<file path="config.mk">
export PLATFORM = asap7
export DESIGN_NAME = uart_loader
export DESIGN_NICKNAME = d
export VERILOG_FILES = /design/src/rtl/uart_loader.sv
export SDC_FILE = /design/constraint.sdc
export NUM_CORES = 1
export LEC_CHECK = 0
export BUFFER_PORTS_ARGS = -buffer_cell BUFx4_ASAP7_75t_R
export CAP_MARGIN = 25
export CORE_UTILIZATION = 40
export CORNER = BC
export CTS_BUF_LIST = BUFx16f_ASAP7_75t_R
export CTS_CLUSTER_SIZE = 10
export DETAILED_ROUTE_END_ITERATION = 8
export GPL_ROUTABILITY_DRIVEN = 0
export SYNTH_ARGS = -nofsm -noshare
export SYNTH_HDL_FRONTEND = slang
export SYNTH_SLANG_ARGS = --single-unit
</file>
<file path="constraint.sdc">
# times in ps, capacitances in fF
create_clock -name clk -period 415 [get_ports clk]
set_clock_uncertainty 20 [all_clocks]
set_input_delay 124.5 -clock clk [delete_from_list [all_inputs] [get_ports clk]]
set_output_delay 124.5 -clock clk [all_outputs]
set_load 2 [all_outputs]
</file>
<file path="src/rtl/uart_loader.sv">
// Serial boot loader: receives an 8N1 UART image (4-byte LE word count, then LE words)
// and presents each word with its byte address for the CPU to write into memory.
module uart_loader #(
  parameter int          CLK_FREQ  = 100_000_000,
  parameter int          BAUD      = 115_200,
  parameter logic [31:0] BASE_ADDR = 32'h0000_0000,
  parameter int          MAX_WORDS = 16384
) (
  input  logic        clk,
  input  logic        rst_n,
  input  logic        rx,
  output logic [31:0] uart_data,
  output logic [31:0] uart_addr,
  output logic        uart_wen,
  output logic        uart_done,
  output logic        frame_err,
  output logic [15:0] words_loaded
);

  localparam int CPB = CLK_FREQ / BAUD;
  localparam int TW  = $clog2(CPB);
  localparam logic [TW-1:0] T_HALF = TW'(CPB / 2 - 1);
  localparam logic [TW-1:0] T_FULL = TW'(CPB - 1);

  typedef enum logic [2:0] {RX_IDLE, RX_START, RX_DATA, RX_STOP, RX_WAIT} rx_st_t;
  typedef enum logic [1:0] {LD_HDR, LD_BODY, LD_DONE} ld_st_t;

  // rx_d is one cycle behind rx_s so that IDLE can see a falling edge
  logic rx_m, rx_s, rx_d;
  always_ff @(posedge clk or negedge rst_n)
    if (!rst_n) {rx_m, rx_s, rx_d} <= 3'b111;
    else        {rx_m, rx_s, rx_d} <= {rx, rx_m, rx_s};

  rx_st_t        rx_st, rx_nxt;
  logic [TW-1:0] timer;
  logic [2:0]    bit_idx;
  logic [7:0]    shreg;
  logic          byte_valid;
  logic [7:0]    rx_byte;
  logic          tick_half, tick_full;

  assign tick_half = (timer == T_HALF);
  assign tick_full = (timer == T_FULL);

  always_ff @(posedge clk or negedge rst_n)
    if (!rst_n) rx_st <= RX_IDLE;
    else        rx_st <= rx_nxt;

  always_comb begin
    rx_nxt = rx_st;
    case (rx_st)
      RX_IDLE:  if (rx_d && !rx_s) rx_nxt = RX_START;
      RX_START: if (tick_half) rx_nxt = rx_s ? RX_IDLE : RX_DATA;
      RX_DATA:  if (tick_full && bit_idx == 3'd7) rx_nxt = RX_STOP;
      RX_STOP:  if (tick_full) rx_nxt = rx_s ? RX_IDLE : RX_WAIT;
      RX_WAIT:  if (rx_s) rx_nxt = RX_IDLE;
      default:  rx_nxt = RX_IDLE;
    endcase
  end

  always_ff @(posedge clk or negedge rst_n)
    if (!rst_n) begin
      timer      <= '0;
      bit_idx    <= '0;
      shreg      <= '0;
      byte_valid <= 1'b0;
      rx_byte    <= '0;
      frame_err  <= 1'b0;
    end else begin
      byte_valid <= 1'b0;
      case (rx_st)
        RX_START: timer <= tick_half ? '0 : timer + 1'b1;
        RX_DATA: begin
          if (tick_full) begin
            shreg   <= {rx_s, shreg[7:1]};
            bit_idx <= bit_idx + 1'b1;
            timer   <= '0;
          end else timer <= timer + 1'b1;
        end
        RX_STOP: begin
          if (tick_full) begin
            timer <= '0;
            if (rx_s) begin
              byte_valid <= 1'b1;
              rx_byte    <= shreg;
            end else frame_err <= 1'b1;
          end else timer <= timer + 1'b1;
        end
        default: begin
          timer   <= '0;
          bit_idx <= '0;
        end
      endcase
    end

  ld_st_t      ld_st, ld_nxt;
  logic [1:0]  byte_cnt;
  logic [31:0] asm_word, word_nxt;
  logic [15:0] n_eff, n_clamped;
  logic        hdr_last, word_last, img_last;

  // bytes shift in from the top so the first byte ends up in bits [7:0]
  assign word_nxt  = {rx_byte, asm_word[31:8]};
  assign n_clamped = (word_nxt > 32'(MAX_WORDS)) ? 16'(MAX_WORDS) : word_nxt[15:0];
  assign hdr_last  = (ld_st == LD_HDR)  && byte_valid && (byte_cnt == 2'd3);
  assign word_last = (ld_st == LD_BODY) && byte_valid && (byte_cnt == 2'd3);
  assign img_last  = (words_loaded + 16'd1 == n_eff);

  always_ff @(posedge clk or negedge rst_n)
    if (!rst_n) ld_st <= LD_HDR;
    else        ld_st <= ld_nxt;

  always_comb begin
    ld_nxt = ld_st;
    case (ld_st)
      LD_HDR:  if (hdr_last) ld_nxt = (n_clamped == 16'd0) ? LD_DONE : LD_BODY;
      LD_BODY: if (word_last && img_last) ld_nxt = LD_DONE;
      default: ld_nxt = LD_DONE;
    endcase
  end

  always_ff @(posedge clk or negedge rst_n)
    if (!rst_n) begin
      byte_cnt     <= '0;
      asm_word     <= '0;
      n_eff        <= '0;
      uart_data    <= '0;
      uart_addr    <= BASE_ADDR;
      uart_wen     <= 1'b0;
      uart_done    <= 1'b0;
      words_loaded <= '0;
    end else begin
      uart_wen <= 1'b0;
      if (ld_st != LD_DONE && byte_valid) begin
        byte_cnt <= byte_cnt + 1'b1;
        asm_word <= word_nxt;
      end
      if (hdr_last) begin
        n_eff <= n_clamped;
        // empty image: done must follow the last header strobe directly
        if (n_clamped == 16'd0) uart_done <= 1'b1;
      end
      if (word_last) begin
        uart_data    <= word_nxt;
        uart_addr    <= BASE_ADDR + {14'd0, words_loaded, 2'b00};
        uart_wen     <= 1'b1;
        words_loaded <= words_loaded + 16'd1;
      end
      // entering DONE after a word lands one cycle after its wen pulse
      if (ld_st == LD_DONE) uart_done <= 1'b1;
    end

endmodule
</file>
==> results.md, run 1 <==
Layout:
- The number of fill cells in the layout is around 1300.
- Registers take between 50 and 60 µm².
- After the last flow step, the layout net total stands at 883.
- Compared with the post-synthesis result, the final layout area differs by 21.0%.
- The area taken by multi-input logic gates is ~40 µm².
- The number of diodes added for antenna fixing is 0.
- The fraction of final layout cells with drive strength greater than 1 is between 30% and 40%.

Critical path:
- The kind of cell with the highest combined delay along the critical path is simple AND/OR/NAND/NOR gates.
- The slowest stage of the critical path is the DFFASRHQNx1 cell.
- At the worst endpoint, the required time is around 420 ps.
- The number of cell instances on the worst register-to-register path is 7.
- The biggest cell delay along the critical path is between 50 and 60 ps.
- The kind of end point of the critical path is a register.
- In this run the worst path has a maximum fanout of 8.
- The startpoint-to-endpoint class of the critical path is register to register.
- In this run the number of cells on the critical path is 7.
- The critical path contains buffers and inverters numbering 0 combined.
- The signal on the critical path passes through OR5x1 > OR5x1 > OR3x2 > XNOR2x1 > AND4x1 > AND4x2 > OR3x2.
- The data arrival time of the worst path is about 320 ps.
- STA classifies the critical path startpoint as a register.

Synthesis:
- The synthesized area is roughly 100 µm².
- In this run, synthesis produced a sequential element count of between 100 and 150.
- The sequential fraction of the synthesis area is between 50% and 60%.
- After Yosys synthesis, XOR and XNOR cells account for a little under 6% of the synthesized area.
- The post-synthesis average cell area is about 0.15 µm².
- The number of warnings printed during yosys synthesis is 1.
- Of all flip-flops after synthesis, the portion carrying an async set or reset was 100%.
- The top cell type by area accounts for 53.4% of the synthesized area.
- The synthesized netlist devotes roughly 18% of its cell area to simple gates.
- For this run, the leading register cell type out of synthesis is DFFASRHQNx1.
- The synthesized design spends more area on one cell type than any other, namely DFFASRHQNx1.
- After synthesis, the most frequently instantiated cells are 146 x DFFASRHQNx1, 94 x INVx1, 59 x OA21x2.
- Counting every instance in the synthesized netlist gives 671.
- The unique cell type count in the Yosys netlist is 33.
- By area the synthesized netlist is led by DFFASRHQNx1 53%, OA21x2 5.8%, XNOR2x2 5.1%.
- The most instantiated library cell after synthesis is DFFASRHQNx1.
- The complex-gate fraction of the synthesized area is 15.4%.
- The largest family of logic cells by synthesized area is simple AND/OR/NAND/NOR gates.
- Summing the areas of all fa, ha and maj instances in the mapped netlist gives 0% of the synthesized area.

Route:
- After detailed routing, the number of remaining DRC violations is 0.
- The highest signal layer in the routed design is M5.
- The number of vias in the routed layout is between 6000 and 7000.
- The M4 wirelength from detailed routing is 116 µm.
- After detailed routing, the total wire length is 1810 µm.
- Dividing the detail-routed wire length by the instance count gives around 1.8 µm.
- The number of antenna-violating nets in the routed design is 0.
- The M3 wire length is between 800 and 900 µm.
- After detailed routing, the number of vias per cell comes to approximately 6.4.
- For this run, the detailed router's first-pass iteration total came to 4.
- The post-route M2 wirelength is approximately 730 µm.
- For this block, the initial DRC count from the detailed router was 145.

CTS:
- The clock slew seen by the registers of the worst setup and hold paths is 11 ps.
- The number of buffers inserted for hold repair after clock tree synthesis is 0.
- TritonCTS built the clock tree.
- The maximum buffer depth of the clock tree is 2.
- In this run, post-CTS repair resized a total of 0 instances.
- The number of post-CTS setup repair buffers is 0.
- Clock tree synthesis inserted a total of 17 buffers.
- The clock network latency to the later pin of the worst-skew pair is about 47 ps.
- In this run the clock root is driven by a BUFx16f.
- The H-tree was split into 4 levels.
- The number of sinks driven by the clock tree is approximately 150.

Floorplanning:
- The number of ports placed on the die boundary is 86.
- The die span in y is between 15 and 20 µm.
- The placeable core region is around 260 µm².
- In this run the horizontal extent of the chip is around 18 µm.
- The effective utilization at floorplan is 40.6%.
- The overall die area is roughly 330 µm².
- The row count is 59.

STA:
- Static timing analysis puts the maximum clock frequency at between 3 and 4 GHz.
- For the finished layout, the period the worst path requires is 312 ps.
- For the pin with the worst max-slew slack, the measured transition is 215 ps.
- Setup repair after global routing left no endpoint under its margin.
- Summed over all failing endpoints, the final setup total negative slack is 0 ps.
- The number of hold violations in the final report is 0.
- Headroom to the max-slew limit came out at between 30% and 40%.
- The final count of negative-setup-slack endpoints is 0.
- The post-route fraction of the period consumed by the critical path is about three quarters.
- The final-report max-slew violation count is 0.

Worst hold path:
- The cell depth of the worst min-delay path is 1.
- The worst hold-check path type is register to register.

Global routing:
- For this run, the total global-route usage over all layers was measured as approximately 7%.
- The via count of the first global-routing pass is 5933.
- After global routing the overflow that remains totals 0.
- The first global-routing pass estimated approximately 3000 µm of wire.
- Entering global routing, the biggest net connects 57 pins.

Power:
- The worst-case IR drop observed on VDD is ~0.0053 V.
- The power density of the placed cells is between 8000 and 9000 nW/µm².
- The completed layout was analyzed and its total power is around 1100 µW.
- The leakage power total is ~0.066 µW.

Status:
- The flow ran to the end, and the final reports show no timing, DRC or antenna violations.

Place:
- Detailed placement finished with a half-perimeter wire length of 1280 µm.
- Buffers placed on the I/O ports in this run total 69.

Flow run:
- Across the run, the number of max-cap violations was 0.
sequential cells by signal (all words and copies together) (netlist names):
| register | cells |
|---|---|
| timer | 10 |
| rx_m | 1 |
| asm_word | 24 |
| rx_byte | 8 |
| byte_valid | 1 |
| words_loaded | 16 |
| rx_st | 3 |
| ld_st | 2 |
| rx_d | 1 |
| bit_idx | 3 |
| uart_data | 32 |
| uart_addr | 16 |
| byte_cnt | 2 |
| rx_s | 1 |
| n_eff | 15 |
| frame_err | 1 |
| uart_wen | 1 |
| uart_done | 1 |
| shreg | 8 |
where the power goes:
| part | leakage, µW | internal (µW) | switching, µW | total [µW] |
|---|---|---|---|---|
| registers | 0.0147 | 324 | 30.1 | 354 |
| clock network | 0.00634 | 391 | 252 | 643 |
| logic | 0.0451 | 49.0 | 64.6 | 114 |
| total | 0.0661 | 764 | 347 | 1110 |
routing by layer:
layer,vias up,GRT usage [%]
M1,2412,-
M2,3690,16.9
M3,275,13.5
M4,78,2.04
M5,0,2.32
M6,0,0
M7,-,0
placed cells by master, fill, tap and decap left out, types with 4 or more instances in the layout:
master,n
AND2x2,53
AND3x1,20
AND4x1,15
AND5x1,6
AO21x1,10
AOI21x1,45
BUFx16f,17
BUFx3,4
BUFx4,69
DFFASRHQNx1,146
INVx1,94
INVx2,6
NAND2x1,57
NOR2x1,13
OA211x2,5
OA21x2,59
OAI22x1,14
OR2x2,11
OR3x1,16
OR4x1,4
OR5x1,4
TIEHIx1,146
TIELOx1,16
XNOR2x2,33
path summary, 6_finish.rpt:
check                                             to                        start  slack, ps
setup / recovery                ld_st[1]$_DFFE_PN0P_  words_loaded[1]$_DFFE_PN0P_        103
hold / removal                        rx_s$_DFF_PN1_               rx_m$_DFF_PN1_         11
setup reg to reg                ld_st[1]$_DFFE_PN0P_  words_loaded[1]$_DFFE_PN0P_        103
hold reg to reg                       rx_s$_DFF_PN1_               rx_m$_DFF_PN1_         11
max in group asynchronous   asm_word[22]$_DFFE_PN0P_                        rst_n        201
min in group asynchronous  uart_data[17]$_DFFE_PN0P_                        rst_n         69
through the flow:
step	hold WS, ps	area, µm²	util [%]	worst slack (ps)	instances
after floorplan	10.8	111	-	127	831
after global placement	11.2	118	46.3	113	978
after detailed placement	11.5	119	46.4	109	979
after CTS	11.6	125	49.1	103	1011
after global routing	13.4	125	49.1	97.0	1011
final	11.3	125	49.1	103	1011
cell families (layout without fill, tap and decap cells):
logic type             count (synthesis)  in the layout
AO/OA/AOI/OAI                        141            141
XOR/XNOR                              38             38
buffers and inverters                140            202
flip-flops                           146            146
other                                  2            162
AND/OR/NAND/NOR                      204            204
area by class of cell:
cell class	instances	area share, %
clock buffer	17	4.35
clock inverter	15	1.08
inverter	94	3.29
multi-input combinational	383	32.4
sequential	146	44.1
tap	118	2.74
tie	162	5.65
timing repair buffer	76	6.31
No activity file was read; power rests on OpenSTA's default activity.
==> inputs of run 2 (changes only) <==
==> constraint.sdc (replaced) <==
# times in ps, capacitances in fF
create_clock -name clk -period 300 [get_ports clk]
set_clock_uncertainty 20 [all_clocks]
set_input_delay 90 -clock clk [delete_from_list [all_inputs] [get_ports clk]]
set_output_delay 90 -clock clk [all_outputs]
set_load 2 [all_outputs]
==> results.md, run 2 (synthesis gave the netlist of run 1 again) <==
Place:
- The count of buffers added on input and output ports is 69.
- The detailed placer's ending HPWL is about 1300 µm.

Route:
- The first routing iteration left about 160 violations.
- Using the TritonRoute via totals, the vias-per-cell ratio works out to around 6.3.
- The first-pass detailed-route iteration total is 4.
- The number of vias in the routed layout is 6469.
- The average wire per cell in the routed design is approximately 1.8 µm.
- Wire segments on M4 add up to between 100 and 150 µm in the final route.
- The post-route M2 wirelength is about 750 µm.
- The M3 wire length is ~900 µm.
- In this run the remaining antenna-violating nets after routing total 0.
- Routed signal wires occupy layers up through M5.
- The post-route DRC violation count is 0.
- Summed over all layers, the routed wires come to between 1500 and 2000 µm.

Layout:
- The repair_antennas step left the layout with diodes totalling 0.
- The register name with the most flops is uart_data.
- The layout-stage area growth over the synthesis result is 22.9%.
- The layout net count is roughly 900.
- In the final layout, flip-flops and latches occupy 55.3 µm².
- The register with the most flip-flops in the layout has 32 of them.
- Cells fill about half of the core in the end.
- Leaving out fill and tap cells, the most frequent cells in the layout are 146 x DFFASRHQNx1, 146 x TIEHIx1, 94 x INVx1.
- The layout has 1355 filler cells.
- In the final layout, the registers with the most flip-flops are uart_data x32, asm_word x24.
- The area taken by multi-input logic gates is slightly above 40 µm².
- The fraction of final layout cells with drive strength greater than 1 is between 30% and 40%.

Power:
- The switching power as a share of total power is around a third.
- Summing internal, switching and leakage power gives about 1600 µW.
- For this design the total switching power over the nets is 493 µW.
- Combinational cells account for a little over a tenth of the total power.
- The clock network fraction of design power is between 50% and 60%.
- The worst IR drop on VDD is 0.00656 V.
- In this run the static leakage power is just under 0.07 µW.
- Sequential cells account for a little under a third of the total power.
- The internal power is around 1100 µW.
- Dividing total power by cell area gives a power density of roughly 12000 nW/µm².

Floorplanning:
- After floorplanning, the core was divided into just under 60 placement rows.
- The die span in y is approximately 18 µm.
- The effective utilization at floorplan is 40.6%.
- Measured along the x axis, the die boundary spans ~18 µm.
- In this run the count of I/O pins placed on the die edge is 86.
- The overall die area is approximately 330 µm².
- The placeable core region is around 260 µm².

CTS:
- Clock-pin slew was measured on the worst setup and hold paths at roughly 11 ps.
- Counting every sink on the clock net gives approximately 150.
- The maximum buffer depth of the clock tree is 2.
- The H-tree was split into 4 levels.
- The post-cts resize count is 0.
- In this run, post-CTS hold repair placed 0 buffers.
- The root buffer selected by CTS is BUFx16f.
- In this run, CTS created clock tree buffers numbering 17.
- The number of setup buffers added after CTS is 0.
- The later pin in the worst-skew pair is clocked with a latency of around 53 ps.
- TritonCTS built the clock tree.

STA:
- The number of hold violations in the final report is 0.
- The normalized max-slew margin is a little under half.
- The post-route fraction of the period consumed by the critical path is between 90% and 100%.
- The time the final worst path needs with I/O delays and setup is 279 ps.
- In the final timing run, aggregate negative setup slack is 0 ps.
- The final-report max-slew violation count is 0.
- The final count of negative-setup-slack endpoints is 0.
- Based on the critical path, the design can be clocked at up to ~3.6 GHz.
- Setup repair after global routing left no endpoint under its margin.
- The transition at the pin with the smallest max-transition slack is between 150 and 200 ps.
- Across all hold checks on the routed design, the worst slack comes to roughly 11 ps.

Critical path:
- The kind of cell with the highest combined delay on the critical path is simple AND/OR/NAND/NOR gates.
- The kind of end point of the critical path is a register.
- The number of buffers and inverters on the critical path is 0.
- The setup slack of the most critical reg-to-reg path is between 20 and 25 ps.
- The biggest cell delay along the critical path is 49 ps.
- The required arrival time at the worst endpoint is 310 ps.
- On the critical path, the stage with the largest delay is an instance of OR5x1.
- By startpoint and endpoint, the worst setup path is classified as register to register.
- The startpoint kind of the worst setup timing path is a register.
- The signal on the critical path passes through OR5x1 > OR5x1 > OR3x2 > XNOR2x1 > AND4x1 > AND4x2 > OR3x2.
- The data arrival time of the worst path is a little under 300 ps.
- In this run the worst path has a maximum fanout of 6.

Global routing:
- For this run the aggregate overflow at the end of global routing stands at 0.
- The first global-routing pass estimated 2950 µm of wire.
- The global-route total usage across every layer is a little under 7%.
- The via count of the first global-routing pass is 5968.
- Entering global routing, the biggest net connects between 50 and 60 pins.

Status:
- The flow ran to the end, and the final reports show no timing, DRC or antenna violations.

Worst hold path:
- The worst hold-check path type is register to register.

Flow run:
- The total of max-cap violations is 0.
-- run 2: cell count changes in the layout (fill, tap and decap cells not counted), sizes merged --
cell,delta
BUF,+19
-- run 2: area by class of cell --
type                       count  area share [%]
tie                          162            5.56
clock inverter                15            1.19
timing repair buffer          95            7.68
clock buffer                  17            4.28
multi-input combinational    383            31.9
sequential                   146            43.4
inverter                      94            3.24
tap                          118            2.70
-- run 2: final timing paths --
kind,to,depth (start not counted),from
worst max-delay path,ld_st[1]$_DFFE_PN0P_,7,words_loaded[4]$_DFFE_PN0P_
worst min-delay path,rx_s$_DFF_PN1_,1,rx_m$_DFF_PN1_
worst max register to register,ld_st[1]$_DFFE_PN0P_,7,words_loaded[4]$_DFFE_PN0P_
worst min register to register,rx_s$_DFF_PN1_,1,rx_m$_DFF_PN1_
max in group asynchronous,words_loaded[12]$_DFFE_PN0P_,2,rst_n
min in group asynchronous,uart_data[18]$_DFFE_PN0P_,1,rst_n
-- run 2: power groups by stage --
stage | Clock, µW | Combinational (µW) | Sequential [µW]
floorplan | 0 | 160 | 477
global placement | 0 | 171 | 489
detailed placement | 0 | 172 | 489
CTS | 918 | 172 | 481
global route | 940 | 183 | 483
finish | 908 | 172 | 480
-- run 2: metrics by stage --
step | setup WS, ps | cells | cell area (µm²)
detailed placement | 22.9 | 998 | 120
global route | 13.8 | 1030 | 127
floorplan | 12.4 | 831 | 111
finish | 21.0 | 1030 | 127
CTS | 21.2 | 1030 | 127
global placement | 25.2 | 997 | 120
-- run 2: layer usage --
layer | vias up | track usage (%)
M7 | - | 0
M6 | 0 | 0
M5 | 0 | 2.08
M4 | 74 | 2.20
M3 | 243 | 13.7
M2 | 3702 | 16.4
M1 | 2450 | -
==> inputs of run 3 (changes only) <==
--- a/config.mk
+++ b/config.mk
@@ -7,12 +7,15 @@
 export LEC_CHECK = 0
 export BUFFER_PORTS_ARGS = -buffer_cell BUFx4_ASAP7_75t_R
 export CAP_MARGIN = 25
+export CELL_PAD_IN_SITES_DETAIL_PLACEMENT = 1
+export CELL_PAD_IN_SITES_GLOBAL_PLACEMENT = 2
 export CORE_UTILIZATION = 40
 export CORNER = BC
 export CTS_BUF_LIST = BUFx16f_ASAP7_75t_R
 export CTS_CLUSTER_SIZE = 10
 export DETAILED_ROUTE_END_ITERATION = 8
 export GPL_ROUTABILITY_DRIVEN = 0
+export PLACE_DENSITY_LB_ADDON = 0.1
 export SYNTH_ARGS = -nofsm -noshare
 export SYNTH_HDL_FRONTEND = slang
 export SYNTH_SLANG_ARGS = --single-unit
==> results.md, run 3 (synthesis gave the netlist of run 1 again) <==
STA:
- The highest clock rate is approximately 3.5 GHz.
- Headroom to the max-slew limit came out at a little over half.
- The transition at the pin with the smallest max-transition slack is between 150 and 200 ps.
- The setup TNS after final layout is 0 ps.
- The final-report max-slew violation count is 0.
- The number of hold violations in the final report is 0.
- Setup repair after global routing left no endpoint under its margin.
- Setup violations remaining at the end of the flow were counted as 0.
- Hold is met by slightly above 10 ps.
- In the finished design, the share of the clock period the worst path needs comes to between 90% and 100%.
- The time the final worst path needs with I/O delays and setup is approximately 290 ps.

Floorplanning:
- The overall die area is between 300 and 400 µm².
- The effective utilization at floorplan is 40.6%.
- The row count is a little under 60.
- The floorplan step set the die width to about 18 µm.
- Measured along the y axis, the die boundary spans between 15 and 20 µm.
- The placeable core region is around 260 µm².
- The number of ports placed on the die boundary is 86.

Global routing:
- The global-route total usage across every layer is between 7 and 8%.
- The via count of the first global-routing pass came to 6548.
- After global routing the overflow that remains totals 0.
- The largest net degree at the start of global routing is around 50.
- The global-route wire length before repair is approximately 3300 µm.

Worst hold path:
- The cell depth of the worst min-delay path is 1.
- The min-delay analysis places its worst path in the category register to register.

Layout:
- From synthesis to final layout, the design area changed by 23.7%.
- The number of diodes added for antenna fixing is 0.
- The post-route netlist has between 30% and 40% of its cells at a drive strength greater than 1.
- The non-filler instance count after layout is approximately 1000.
- More flip-flops sit in one register than any other, and that register is uart_data.
- In the final layout, the registers with the most flip-flops are uart_data x32, asm_word x24.
- Leaving out fill and tap cells, the most frequent cells in the layout are 146 x DFFASRHQNx1, 146 x TIEHIx1, 94 x INVx1.
- The layout net count is 899.
- The number of fill cells in the layout is 1652.
- The register with the most flip-flops in the layout has 32 of them.
- After routing the design area is roughly 130 µm².

CTS:
- The clock slew seen by the registers of the worst setup and hold paths is 11 ps.
- In this run, post-CTS repair resized a total of 0 instances.
- TritonCTS built the clock tree.
- The maximum buffer depth of the clock tree is 2.
- The number of buffers inserted for hold repair after clock tree synthesis is 0.
- The number of buffers added by the clock tree synthesis step is 17.
- The number of post-CTS setup repair buffers is 0.
- CTS placed an instance of BUFx16f at the clock tree root.
- The clock drives 146 sinks.
- The clock network latency to the later pin of the worst-skew pair is 49 ps.
- The maximum level of the CTS H-tree is 4.

Route:
- The DRC violation total after the first TritonRoute iteration is 150.
- Summed over all layers, the routed wires come to approximately 2000 µm.
- After detailed routing, the number of remaining DRC violations is 0.
- The number of vias in the routed layout is 6535.
- The first-pass detailed-route iteration total is 4.
- After detailed routing, the average wire length per cell comes to slightly below 2 µm.
- The number of antenna-violating nets in the routed design is 0.
- After detailed routing, the number of vias per cell comes to about 6.4.

Critical path:
- Measured in cells, the most critical reg-to-reg path has a length of 7.
- The data arrival time of the worst path is between 200 and 300 ps.
- In this run the worst path has a maximum fanout of 6.
- The kind of end point of the critical path is a register.
- For the worst setup path, the data required time is 310 ps.
- By startpoint and endpoint, the worst setup path is classified as register to register.
- The startpoint kind of the worst setup timing path is a register.

Place:
- The post-placement cell area is 120 µm².
- Including well taps, the total number of placed cells is just under 1000.
- The detailed placer's ending HPWL is approximately 1500 µm.
- Port buffering added between 60 and 70 buffers.

Power:
- The power density of the placed cells is around 12000 nW/µm².
- The post-route total power is ~1600 µW.
- For this design the static power due to leakage is about 0.069 µW.
- The worst IR drop on VDD is ~0.0077 V.

Flow run:
- The total of max-cap violations is 0.

Status:
- The flow ran to the end, and the final reports show no timing, DRC or antenna violations.
-- run 3: cell count changes in the layout (fill, tap and decap cells not counted) --
cell	before	now
BUFx12	0	1
CKINVDCx5p33	0	3
BUFx3	18	17
CKINVDCx6p67	1	2
INVx2	3	1
INVx3	2	0
BUFx6f	8	5
-- run 3: per-layer routing --
layer  up-vias  global-route usage (%)  routed length (µm)
M7           -                       0                   0
M2        3788                    17.7                 818
M6           0                       0                   0
M4          86                    1.61                  76
M3         218                    16.2                1050
M5           0                    2.81                  72
M1        2443                       -                   -
-- run 3: power by group --
| part | internal (µW) | switching, µW |
|---|---|---|
| registers | 448 | 32.6 |
| clock network | 554 | 380 |
| logic | 71.3 | 102 |
| total | 1070 | 515 |
-- run 3: final cells by class --
class	instances	area (µm²)	share of cell area, %
tie cells	162	7.09	5.53
clock buffers	17	5.45	4.25
clock inverters	15	2.57	2.00
repair buffers	92	9.49	7.40
multi-input cells	383	40.7	31.7
flip-flops and latches	146	55.3	43.2
well taps	118	3.44	2.68
inverters	94	4.13	3.22
-- run 3: per-stage QoR --
step	worst slack, ps	util, %
after global placement	25.0	46.9
after floorplan	12.4	-
after detailed placement	21.4	47.0
after global routing	7.53	50.2
final	13.4	50.2
after CTS	14.3	50.2
-- run 3: path summary, 6_finish.rpt --
path / endpoint / slack [ps] / startpoint
worst max-delay path: ld_st[1]$_DFFE_PN0P_ / 13 / words_loaded[2]$_DFFE_PN0P_
worst max register to register: ld_st[1]$_DFFE_PN0P_ / 13 / words_loaded[2]$_DFFE_PN0P_
min in group asynchronous: uart_addr[9]$_DFFE_PN0P_ / 32 / rst_n
worst min register to register: rx_s$_DFF_PN1_ / 10 / rx_m$_DFF_PN1_
worst min-delay path: rx_s$_DFF_PN1_ / 10 / rx_m$_DFF_PN1_
max in group asynchronous: n_eff[12]$_DFFE_PN0P_ / 132 / rst_n
-- run 3: critical path: stages, from the launching register on --
cell,delay (ps)
DFFASRHQNx1,43
OR5x1,47
OR5x1,49
OR3x2,32
XNOR2x1,10
AND4x1,24
AND4x2,29
OR3x2,14
